<file path="config.mk">
export PLATFORM = ihp-sg13g2
export DESIGN_NAME = omem_client
export DESIGN_NICKNAME = d
export VERILOG_FILES = /design/src/rtl/omem_pkg.sv /design/src/rtl/omem_client_pkt_encode.sv /design/src/rtl/omem_client.sv
export SDC_FILE = /design/constraint.sdc
export NUM_CORES = 1
export LEC_CHECK = 0
export BUFFER_PORTS_ARGS = -buffer_cell sg13g2_buf_2
export CAP_MARGIN = 20
export CORE_ASPECT_RATIO = 2
export CORE_UTILIZATION = 30
export CTS_CLUSTER_DIAMETER = 30
export DETAILED_ROUTE_END_ITERATION = 16
export PLACE_DENSITY = 0.58
export SLEW_MARGIN = 20
export SYNTH_ARGS = -nofsm -noshare
export SYNTH_HDL_FRONTEND = slang
export SYNTH_HIERARCHICAL = 1
export SYNTH_SLANG_ARGS = --single-unit
export TNS_END_PERCENT = 20
</file>
<file path="constraint.sdc">
create_clock -name clk -period 2.55 [get_ports clk]
set_input_delay 0.51 -clock clk [delete_from_list [all_inputs] [get_ports clk]]
set_output_delay 0.51 -clock clk [all_outputs]
set_load 0.01 [all_outputs]
</file>
<file path="src/rtl/omem_pkg.sv">
// Shared definitions for the output-memory packet protocol: field layout,
// opcode helpers, packet type and the client FSM state encoding.
package omem_pkg;

  localparam int PKT_W   = 33;
  localparam int DEST_HI = 32;
  localparam int DEST_LO = 29;
  localparam int OPC_HI  = 28;
  localparam int OPC_LO  = 25;
  localparam int DATA_W  = 25;

  localparam int SUM_WIDTH = 13;

  localparam logic [3:0] OPC_TS_DONE = 4'd15;

  typedef logic [PKT_W-1:0] pkt_t;

  typedef enum logic [2:0] {
    S_IDLE,
    S_SEND_ST,
    S_SEND_RQ,
    S_WAIT_RSP,
    S_WAIT_TS,
    S_FINISH
  } state_t;

  // Each SPE owns an opcode pair: even = store, odd = previous-spike request.
  function automatic logic [3:0] opc_send(input int spe_id);
    return 4'(2 * spe_id);
  endfunction

  function automatic logic [3:0] opc_req(input int spe_id);
    return 4'(2 * spe_id + 1);
  endfunction

endpackage

</file>
<file path="src/rtl/omem_client_pkt_encode.sv">
// Combinational packet builder: concatenates dest, opcode and payload.
module pkt_encode
  import omem_pkg::*;
(
  input  logic [3:0]        dest,
  input  logic [3:0]        opcode,
  input  logic [DATA_W-1:0] data,
  output pkt_t              pkt
);

  assign pkt = {dest, opcode, data};

endmodule

</file>
<file path="src/rtl/omem_client.sv">
// SPE-side initiator: turns core store/request events into output-memory
// packets, returns spike responses and follows the two-timestep schedule.
module omem_client #(
  parameter int SPE_ID      = 0,
  parameter int NODE_ADDR   = 0,
  parameter int OMEM_ADDR   = 11,
  parameter int SUM_WIDTH   = 13,
  parameter int NUM_OUTPUTS = 441,
  parameter int STRIDE      = 5
) (
  input  logic                 clk,
  input  logic                 reset,
  input  logic                 st_valid,
  output logic                 st_ready,
  input  logic [SUM_WIDTH-1:0] st_potential,
  input  logic                 st_spike,
  input  logic                 rq_valid,
  output logic                 rq_ready,
  output logic                 rsp_valid,
  output logic                 rsp_spike,
  output logic                 ts_done,
  output logic [1:0]           cur_ts,
  output logic                 all_done,
  output logic                 err,
  output logic                 tx_valid,
  input  logic                 tx_ready,
  output logic [32:0]          tx_data,
  input  logic                 rx_valid,
  output logic                 rx_ready,
  input  logic [32:0]          rx_data
);
  import omem_pkg::*;

  // Neurons are interleaved across SPEs, so lower SPE ids may own one extra.
  localparam int N_STORES = (NUM_OUTPUTS - SPE_ID + STRIDE - 1) / STRIDE;
  localparam int CNT_W    = $clog2(N_STORES + 1);
  localparam logic [CNT_W-1:0] CNT_LAST = CNT_W'(N_STORES - 1);

  state_t             state, state_nxt;
  logic [CNT_W-1:0]   store_cnt;
  logic               ts2;

  logic [3:0]         rx_dest, rx_opc;
  logic               rx_for_us, ts_hit, rsp_hit, rx_bad;
  logic               accept_rq, accept_st;
  logic [3:0]         enc_opc;
  logic [DATA_W-1:0]  enc_data;
  pkt_t               enc_pkt;
  logic               unused_rx_payload;

  assign rx_dest   = rx_data[DEST_HI:DEST_LO];
  assign rx_opc    = rx_data[OPC_HI:OPC_LO];
  assign rx_for_us = rx_valid && (rx_dest == 4'(NODE_ADDR));
  assign ts_hit    = rx_for_us && (rx_opc == OPC_TS_DONE) && (state == S_WAIT_TS);
  assign rsp_hit   = rx_for_us && (rx_opc != OPC_TS_DONE) && (state == S_WAIT_RSP);
  // Anything arriving that is neither the awaited response nor the awaited
  // TIMESTEP_DONE is a protocol violation and is otherwise dropped.
  assign rx_bad    = rx_valid && !ts_hit && !rsp_hit;

  assign unused_rx_payload = ^rx_data[DATA_W-1:1];

  assign st_ready = (state == S_IDLE);
  assign rq_ready = (state == S_IDLE) && ts2;
  assign rx_ready = 1'b1;
  assign tx_valid = (state == S_SEND_ST) || (state == S_SEND_RQ);
  assign all_done = (state == S_FINISH);
  assign cur_ts   = ts2 ? 2'd2 : 2'd1;

  // A request wins over a simultaneous store.
  assign accept_rq = rq_valid && rq_ready;
  assign accept_st = st_valid && st_ready && !accept_rq;

  assign enc_opc  = accept_rq ? opc_req(SPE_ID) : opc_send(SPE_ID);
  assign enc_data = accept_rq ? '0 : DATA_W'({st_potential, st_spike});

  pkt_encode u_pkt_encode (
    .dest   (4'(OMEM_ADDR)),
    .opcode (enc_opc),
    .data   (enc_data),
    .pkt    (enc_pkt)
  );

  // NOTE: clocked state uses non-blocking assignments so every register
  // samples pre-edge values regardless of process evaluation order.
  always_ff @(posedge clk) begin
    if (reset) state <= S_IDLE;
    else       state <= state_nxt;
  end

  // NOTE: state_nxt gets a default before the case so no path leaves it
  // unassigned, which would otherwise infer a latch.
  always_comb begin
    state_nxt = state;
    case (state)
      S_IDLE: begin
        if (accept_rq)      state_nxt = S_SEND_RQ;
        else if (accept_st) state_nxt = S_SEND_ST;
      end
      S_SEND_ST: begin
        if (tx_ready) begin
          if (store_cnt == CNT_LAST) state_nxt = ts2 ? S_FINISH : S_WAIT_TS;
          else                       state_nxt = S_IDLE;
        end
      end
      S_SEND_RQ:  if (tx_ready) state_nxt = S_WAIT_RSP;
      S_WAIT_RSP: if (rsp_hit)  state_nxt = S_IDLE;
      S_WAIT_TS:  if (ts_hit)   state_nxt = S_IDLE;
      S_FINISH:   state_nxt = S_FINISH;
      default:    state_nxt = S_IDLE;
    endcase
  end

  always_ff @(posedge clk) begin
    if (reset) begin
      store_cnt <= '0;
      ts2       <= 1'b0;
      tx_data   <= '0;
      rsp_valid <= 1'b0;
      rsp_spike <= 1'b0;
      ts_done   <= 1'b0;
      err       <= 1'b0;
    end else begin
      rsp_valid <= rsp_hit;
      ts_done   <= ts_hit;
      if (rsp_hit) rsp_spike <= rx_data[0];
      if (rx_bad)  err <= 1'b1;
      // Packet is frozen at acceptance so tx_data stays stable under stall.
      if (accept_rq || accept_st) tx_data <= enc_pkt;
      if ((state == S_SEND_ST) && tx_ready) store_cnt <= store_cnt + 1'b1;
      if (ts_hit) begin
        ts2       <= 1'b1;
        store_cnt <= '0;
      end
    end
  end

endmodule

</file>
==> results.yml, run 1 <==
timing:
  final.setup.tns_ns: 0
  skew_ns: 0.00157
  worst_slack_ns: 1.02
  rsz0062_at_grt: "false"
  fin_crit_sh_pct: 60.0
  drv_fanout: 0
  max_freq_mhz: 653
  setup_viol: 0
  worst_slew_margin_rel_pct: 86.7
  hold_viol: 0
  tightest_slew_ns: 0.334
  drv_slew: 0
  min_period_ns: 1.53
detailed_routing:
  wl_metal4_um: 71
  top_layer: "Metal4"
  wl_metal2_um: 5540
  routed-wl-metal3_um: 3080
  vias: 1956
  routedWlPerCell_um: 21.1
  viasPerCell: 4.74
  postRouteAntennaNets: 0
  drt_iter0_markers: 89
  firstDrtPassIters: 4
  finalWirelength_um: 8700
  remaining_drc_errors: 0
floorplan:
  row_count: 45
  top_level_ports: 97
  die_w_um: 122
  die_area_um2: 25400
  core_um2: 14700
  taps: 0
  die_h_um: 209
  start_util_pct: 30.8
setup_path:
  arrival_ns: 1.02
  path_buf_inv: 2
  endpoint: "all_done"
  startpoint: "state[0]"
  worst-path-max-fanout: 6
  crit_chain: "buf_1 -> nor2b_1 -> and2_1 -> buf_2"
  r2r-end: "tx_data[16]"
  end_kind: "output port"
  crit_required_ns: 2.04
  reg2reg_depth: 7
  worstSetupPathType: "flop to output port"
  worstSetupStartpointType: "flop"
  slowest_delay_ns: 0.24
  r2r_start: "state[0]"
  path_depth: 4
  crit_slowest_cell: "nor2b_1"
  cpLargestDelayFamily: "simple AND/OR/NAND/NOR gates"
  r2r_slack_ns: 1.16
layout:
  layout-drive-gt1-share_pct: 20.3
  layout.cells.most_common_list: "71 x nand2_1, 71 x buf_2, 52 x tiehi, 48 x dfrbpq_1, 37 x a21oi_1"
  n_antenna_cell: 0
  finalNonFillerCells: 413
  fin_util_pct: 38.0
  area_growth_pct: 23.5
  nets: 468
  nFillCells: 987
yosys:
  netlist_area_um2: 4520
  ys.flop_type: "dfrbpq_1"
  ys_ff_latch: 48
  synth_largest_area_cell: "dfrbpq_1"
  ys_types: 29
  ys_warn_count: 4
  yosys.area_share.simple_pct: 25.5
  synthMuxAreaShare_pct: 0.803
  ys_seq_area_share_pct: 52.0
  synth_comb_area_leader: "simple AND/OR/NAND/NOR gates"
  yosys.area.top_type_share_pct: 52.0
  synthesis.instances: 301
  synth.top_cells.by_area: "dfrbpq_1 52%, nand2_1 11%, a21oi_1 7.4%, buf_1 7.2%, and2_1 3.4%"
  synthXorXnorAreaFrac_pct: 2.57
  synth_area_per_cell_um2: 15.0
  synth_compound_area_share_pct: 8.91
pwr:
  ir_worst_vdd_mv: 4.09
  power_leakage_uw: 0.582
  powerDensity_nw_per_um2: 315
  total_power_uw: 1760
grt:
  track_usage_pct: 4.94
  grt_overflow: 0
  grt_max_degree: 9
  grt_pass1_wl_um: 13500
  antenna_found_initial: 0
  grt_pass1_vias: 2027
placed_design:
  place_inst: 404
  dp_slack_ns: 0.860
  io_buffers: 71
  hpwl_um: 7100
  gp_congestion: 0.507
clock_network:
  cts_tree: "built"
  clock_latency_ns: 0.17
  cts-root-buf: "buf_8"
  hold_buffers: 0
  cts_setup_buffers: 0
  cts.sinks: 48
  clk_pin_slew_ns: 0.03
  cts_resized: 0
  htreeDepth: 3
  clockBufferDepth: 2
  cts_buffers: 9
outcome:
  outcome: "finished clean"
run:
  drv_cap: 0
min_path:
  hp-class: "flop to flop"
==> sequential cells by signal, summed over array words and instances (netlist names) <==
| signal | count |
|---|---|
| tx_data | 33 |
| store_cnt | 7 |
| state | 3 |
| err | 1 |
| rsp_spike | 1 |
| rsp_valid | 1 |
| ts2 | 1 |
| ts_done | 1 |
==> per-layer routing <==
metal   GRT usage (%)  up-vias
Metal3           5.96       13
Metal2           14.5      802
Metal4          0.163        0
Metal5              0        -
Metal1              -     1141
==> cell usage after synthesis, types with 3 or more instances <==
library cell   n
nand2_1       71
dfrbpq_1      48
buf_1         45
a21oi_1       37
and2_1        17
nor2_1        15
inv_1          8
nor3_1         8
buf_2          6
nand3_1        5
nand4_1        4
nor2b_1        4
xnor2_1        4
xor2_1         4
nor4_1         3
o21ai_1        3
==> worst min path at each step <==
stage,end,depth (start not counted),slack [ns],start
2_1_floorplan,err,2,0.29,err
3_3_place_gp,err,2,0.28,err
3_5_place_dp,tx_data[25],2,0.29,tx_data[25]
4_1_cts,tx_data[25],2,0.30,tx_data[25]
5_1_grt,tx_data[18],2,0.31,tx_data[18]
6_report,tx_data[3],2,0.29,tx_data[3]
==> area by class of cell <==
cell class / instances / area (µm²) / area share [%]
sequential: 48 / 2350 / 42.1
timing repair buffer: 90 / 782 / 14.0
clock buffer: 9 / 212 / 3.80
multi-input combinational: 191 / 1710 / 30.6
inverter: 8 / 43.5 / 0.780
tie: 67 / 486 / 8.71
==> metrics by stage <==
stage                     hold slack, ns  area (µm²)
after floorplan                    0.295        4990
final                              0.294        5580
after detailed placement           0.291        5370
after CTS                          0.300        5580
after global routing               0.313        5580
after global placement             0.280        5370
==> report_power, final <==
| group | switching (µW) | internal (µW) |
|---|---|---|
| registers | 18.8 | 1090 |
| clock network | 175 | 259 |
| logic | 128 | 90.1 |
==> cell families after synthesis <==
group,count (synthesis)
XOR/XNOR,8
AND/OR/NAND/NOR,138
flip-flops,48
multiplexers,2
AO/OA/AOI/OAI,43
other,2
buffers and inverters,60
==> worst register-to-register path: cells and delay by family (launching register included) <==
family	cells	stage delay, ns
buffers and inverters	2	0.38
AOI/OAI and AO/OA	1	0.07
DFF	1	0.22
and+or+nand+nor	4	0.60
Note: power is estimated with default switching activity, not from simulation.
==> run 2, diff against run 1 <==
PLACE_DENSITY = 0.6   (was 0.58)
clock period = 1.3 ns   (was 2.55 ns; I/O delays follow)
==> run 2 against run 1 <==
Against the previous run: setup slack got worse by 0.91 ns; critical path type is now flop to flop; utilization grew 1.5 points; final cell count increased by 4.8%; largest cell class unchanged; clock-buffer cell count stayed put.
==> results.yml, run 2 (same netlist as run 1, synthesis figures left out) <==
pwr:
  p_seq_share_pct: 61.8
  switching_share_pct: 18.5
  power_leakage_uw: 0.570
  p_sw_uw: 650
  powerDensity_nw_per_um2: 606
  p_comb_share_pct: 13.7
  clkPwrFrac_pct: 24.5
  internal_power_uw: 2860
  total_power_uw: 3520
  ir_worst_vdd_mv: 7.23
placed_design:
  io_buffers: 71
  dp_slack_ns: -0.0568
  hpwl_um: 7260
  gp_congestion: 0.495
  placed_area_um2: 5560
floorplan:
  core_um2: 14700
  die_area_um2: 25400
  die_h_um: 209
  taps: 0
  top_level_ports: 97
  die_w_um: 122
  start_util_pct: 30.8
  row_count: 45
clock_network:
  clockBufferDepth: 2
  htreeDepth: 3
  cts_tree: "built"
  cts-root-buf: "buf_8"
  cts.sinks: 48
  cts_buffers: 9
  hold_buffers: 0
  clock_latency_ns: 0.17
  clk_pin_slew_ns: 0.03
detailed_routing:
  viasPerCell: 4.82
  postRouteAntennaNets: 0
  vias: 2089
  drt_iter0_markers: 103
  wl_metal4_um: 267
  routed-wl-metal3_um: 3180
  routedWlPerCell_um: 20.6
  wl_metal2_um: 5490
  finalWirelength_um: 8940
  remaining_drc_errors: 0
  firstDrtPassIters: 4
setup_path:
  slowest_delay_ns: 0.25
  worst-path-max-fanout: 7
  crit_required_ns: 1.34
  r2r_start: "state[0]"
  crit_chain: "buf_2 -> nand2_1 -> nor3_1 -> nand3_1 -> mux2_1 -> nor2b_1"
  worstSetupPathType: "flop to flop"
  r2r-end: "rsp_spike"
  end_kind: "flop"
  crit_slowest_cell: "dfrbpq_1"
  reg2reg_depth: 6
  worstSetupStartpointType: "flop"
  arrival_ns: 1.23
  r2r_slack_ns: 0.11
grt:
  busiest_layer: "Metal2"
  antenna_found_initial: 0
  grt_pass1_vias: 2085
  grt_util_metal2_pct: 13.9
  grt_pass1_wl_um: 13400
  grtUsagemetal3_pct: 6.51
  grt_max_degree: 9
  gr-usage-metal4_pct: 0.109
  grt_overflow: 0
  track_usage_pct: 4.94
layout:
  largestRegisters: "tx_data: 33 flops, store_cnt: 7 flops, state: 3 flops"
  design_area_um2: 5800
  layout-drive-gt1-share_pct: 22.2
  area_growth_pct: 28.4
  n_antenna_cell: 0
  top_register: "tx_data"
  largest_reg_flops: 33
  nets: 488
  layout_commonest_cell: "buf_2"
  layout.cells.most_common_list: "76 x buf_2, 71 x nand2_1, 52 x tiehi, 48 x dfrbpq_1, 37 x a21oi_1"
min_path:
  hold-path-cell-count: 3
  hp-start: "rx_valid"
  hp-class: "primary input to flop"
  hold_path_end: "err"
timing:
  max_freq_mhz: 840
  drv_fanout: 0
  tightest_slew_ns: 0.315
  final.setup.tns_ns: 0
  drv_slew: 0
  fin_crit_sh_pct: 91.6
  worst_slack_ns: 0.109
  rsz0062_at_grt: "false"
  skew_ns: 0.00129
  worst_slew_margin_rel_pct: 87.5
  min_period_ns: 1.19
  setup_viol: 0
  hold_viol: 0
  holdWs_ns: 0.275
run:
  drv_cap: 0
outcome:
  outcome: "finished clean"
## run 2: cell type report
type,count,area (µm²)
timing repair buffer,110,991
sequential,48,2350
multi-input combinational,191,1720
inverter,8,43.5
tie,67,486
clock buffer,9,212
fill,990,8890
## run 2: worst max-delay path by stage
stage	startpoint	to	slack [ns]	cells after the start
detailed placement	tx_ready	state[0]	-0.06	6
global route	state[0]	rsp_spike	0.002	6
floorplan	state[0]	tx_data[10]	0.11	10
CTS	state[0]	state[0]	0.002	5
global placement	tx_ready	state[0]	-0.07	6
finish	state[0]	rsp_spike	0.11	6
## run 2: per-stage QoR
stage | utilization (%) | cells
finish | 39.5 | 433
global route | 39.5 | 433
CTS | 39.3 | 432
detailed placement | 37.8 | 423
global placement | 37.8 | 423
floorplan | - | 366
## run 2: what timing repair did
action / in CTS / in global routing
setup buffers: 0 / 1
endpoints found under the setup margin: 0 / 15
resized for setup: 0 / 3
## run 2: power groups by stage
stage	Combinational, µW	Clock [µW]	Sequential (µW)
2_1_floorplan	273	0	2200
3_3_place_gp	477	0	2190
3_5_place_dp	481	0	2190
4_1_cts	482	903	2170
5_1_grt	542	951	2180
6_report	482	861	2170
## run 2: routing by layer
layer   up-vias  share of wire, %
Metal1     1181                 -
Metal2      867                61
Metal3       41                36
Metal4        0               3.0
Metal5        -                 0
## run 2: worst max-delay path, delay by kind of cell (launching register included)
| family | cells | cell delay [ns] |
|---|---|---|
| buffers and inverters | 1 | 0.13 |
| DFF | 1 | 0.25 |
| and+or+nand+nor | 4 | 0.51 |
| muxes | 1 | 0.17 |
==> run 3, diff against run 2 <==
CORE_UTILIZATION = 48   (was 30)
PLACE_DENSITY = 0.79   (was 0.6)
==> run 3 against run 2 <==
Against the previous run: utilization is 23 points higher; global-route usage is 2.2 points higher; sequential cell count stayed put; clock skew is 0.0026 ns higher; power is 9.9% lower; sequential power hardly changed; maximum frequency is 2.3% lower; routed wire length is 4.1% lower; design area is 3.1% lower; critical path depth is 1 lower; worst hold slack worse by 0.054 ns; final cell count is 1.2% lower; critical endpoint is now all_done; largest power group unchanged.
==> results.yml, run 3 (same netlist as run 1, synthesis figures left out) <==
outcome:
  outcome: "finished clean"
clock_network:
  htreeDepth: 3
  cts_setup_buffers: 0
  clk_pin_slew_ns: 0.04
  cts-root-buf: "buf_4"
  cts_tree: "built"
  cts_buffers: 9
  cts.sinks: 48
  clockBufferDepth: 2
  clock_latency_ns: 0.23
setup_path:
  worstSetupPathType: "flop to output port"
  worstSetupStartpointType: "flop"
  crit_required_ns: 1.04
  r2r_slack_ns: 0.08
  reg2reg_depth: 5
  end_kind: "output port"
  slowest_delay_ns: 0.21
  worst-path-max-fanout: 6
  cpMostUsedCell: "buf_2"
  endpoint: "all_done"
  arrival_ns: 0.96
  crit_slowest_cell: "dfrbpq_2"
  r2r_start: "state[1]"
  r2r-end: "state[0]"
  startpoint: "state[0]"
  crit_chain: "buf_2 -> nor2b_1 -> buf_2 -> and2_1 -> buf_2"
timing:
  worst_slack_ns: 0.0809
  setup_viol: 0
  rsz0062_at_grt: "false"
  hold_viol: 0
  drv_fanout: 0
  drv_slew: 0
  worst_slew_margin_rel_pct: 89.4
  tightest_slew_ns: 0.265
  skew_ns: 0.00388
  min_period_ns: 1.22
  fin_crit_sh_pct: 93.8
  max_freq_mhz: 820
floorplan:
  core_um2: 9020
  row_count: 35
  die_area_um2: 17800
  start_util_pct: 50.1
  taps: 0
  die_w_um: 104
  die_h_um: 172
  top_level_ports: 97
detailed_routing:
  remaining_drc_errors: 0
  wl_metal2_um: 5600
  viasPerCell: 4.86
  finalWirelength_um: 8570
  wl_metal4_um: 141
  vias: 2080
  drt_iter0_markers: 140
  routed-wl-metal3_um: 2830
  firstDrtPassIters: 4
  routedWlPerCell_um: 20.0
  postRouteAntennaNets: 0
layout:
  nets: 483
  area_growth_pct: 24.4
  layout.cells.most_common_list: "74 x buf_2, 71 x nand2_1, 52 x tiehi, 47 x dfrbpq_1, 37 x a21oi_1"
  finalNonFillerCells: 428
  layout-drive-gt1-share_pct: 20.8
  largest_reg_flops: 33
  top_register: "tx_data"
  layout_commonest_cell: "buf_2"
  largestRegisters: "tx_data: 33 flops, store_cnt: 7 flops, state: 3 flops"
  n_antenna_cell: 0
run:
  drv_cap: 0
placed_design:
  gp_congestion: 0.498
  hpwl_um: 7010
  io_buffers: 71
  place_inst: 419
  dp_slack_ns: -0.0204
grt:
  grt_max_degree: 9
  antenna_found_initial: 0
  grt_overflow: 0
  track_usage_pct: 7.14
  grt_pass1_vias: 2121
  grt_pass1_wl_um: 13500
min_path:
  hp-class: "primary input to flop"
  hold-path-cell-count: 3
pwr:
  powerDensity_nw_per_um2: 563
  ir_worst_vdd_mv: 10.2
  power_leakage_uw: 0.230
[run 3: critical path, delay by kind of cell (launching register included)]
kind / cells / cell delay, ns
buffers and inverters: 3 / 0.30
DFF: 1 / 0.21
and+or+nand+nor: 2 / 0.21
[run 3: report_power, final]
part | switching, µW | internal (µW)
registers | 35.1 | 2130
logic | 251 | 189
clock network | 310 | 255
[run 3: layout make-up]
type	instances	area, µm²
multi-input combinational	191	1710
sequential	48	2350
tie	67	486
inverter	8	43.5
fill	522	3390
clock buffer	9	131
timing repair buffer	105	904
[run 3: repair_timing]
item	CTS	global route
endpoints found under the setup margin	1	6
gates resized for setup	1	2
hold buffers	0	0
[run 3: per-stage QoR]
stage	setup TNS [ns]	total power, µW	instance area [µm²]	hold WS [ns]	util [%]
5_1_grt	0	3310	5620	0.209	62.4
3_3_place_gp	0	2610	5490	0.277	60.8
6_report	0	3170	5620	0.222	62.4
2_1_floorplan	0	2470	4990	0.295	-
3_5_place_dp	-0.0251	2620	5490	0.290	60.8
4_1_cts	0	3190	5620	0.211	62.3
[run 3: per-layer routing]
metal   GRT usage [%]  part of all wire, %  vias up
Metal1              -                    -     1167
Metal2           23.0                   65      884
Metal3           7.80                   33       29
Metal4              0                  1.6        0
Metal5              0                    0        -
[run 3: how the worst min path moves through the flow]
| stage | to | slack (ns) | startpoint |
|---|---|---|---|
| finish | err | 0.22 | rx_valid |
| CTS | err | 0.21 | rx_valid |
| global route | err | 0.21 | rx_valid |
| floorplan | err | 0.29 | err |
| global placement | err | 0.28 | err |
| detailed placement | tx_data[0] | 0.29 | tx_data[0] |
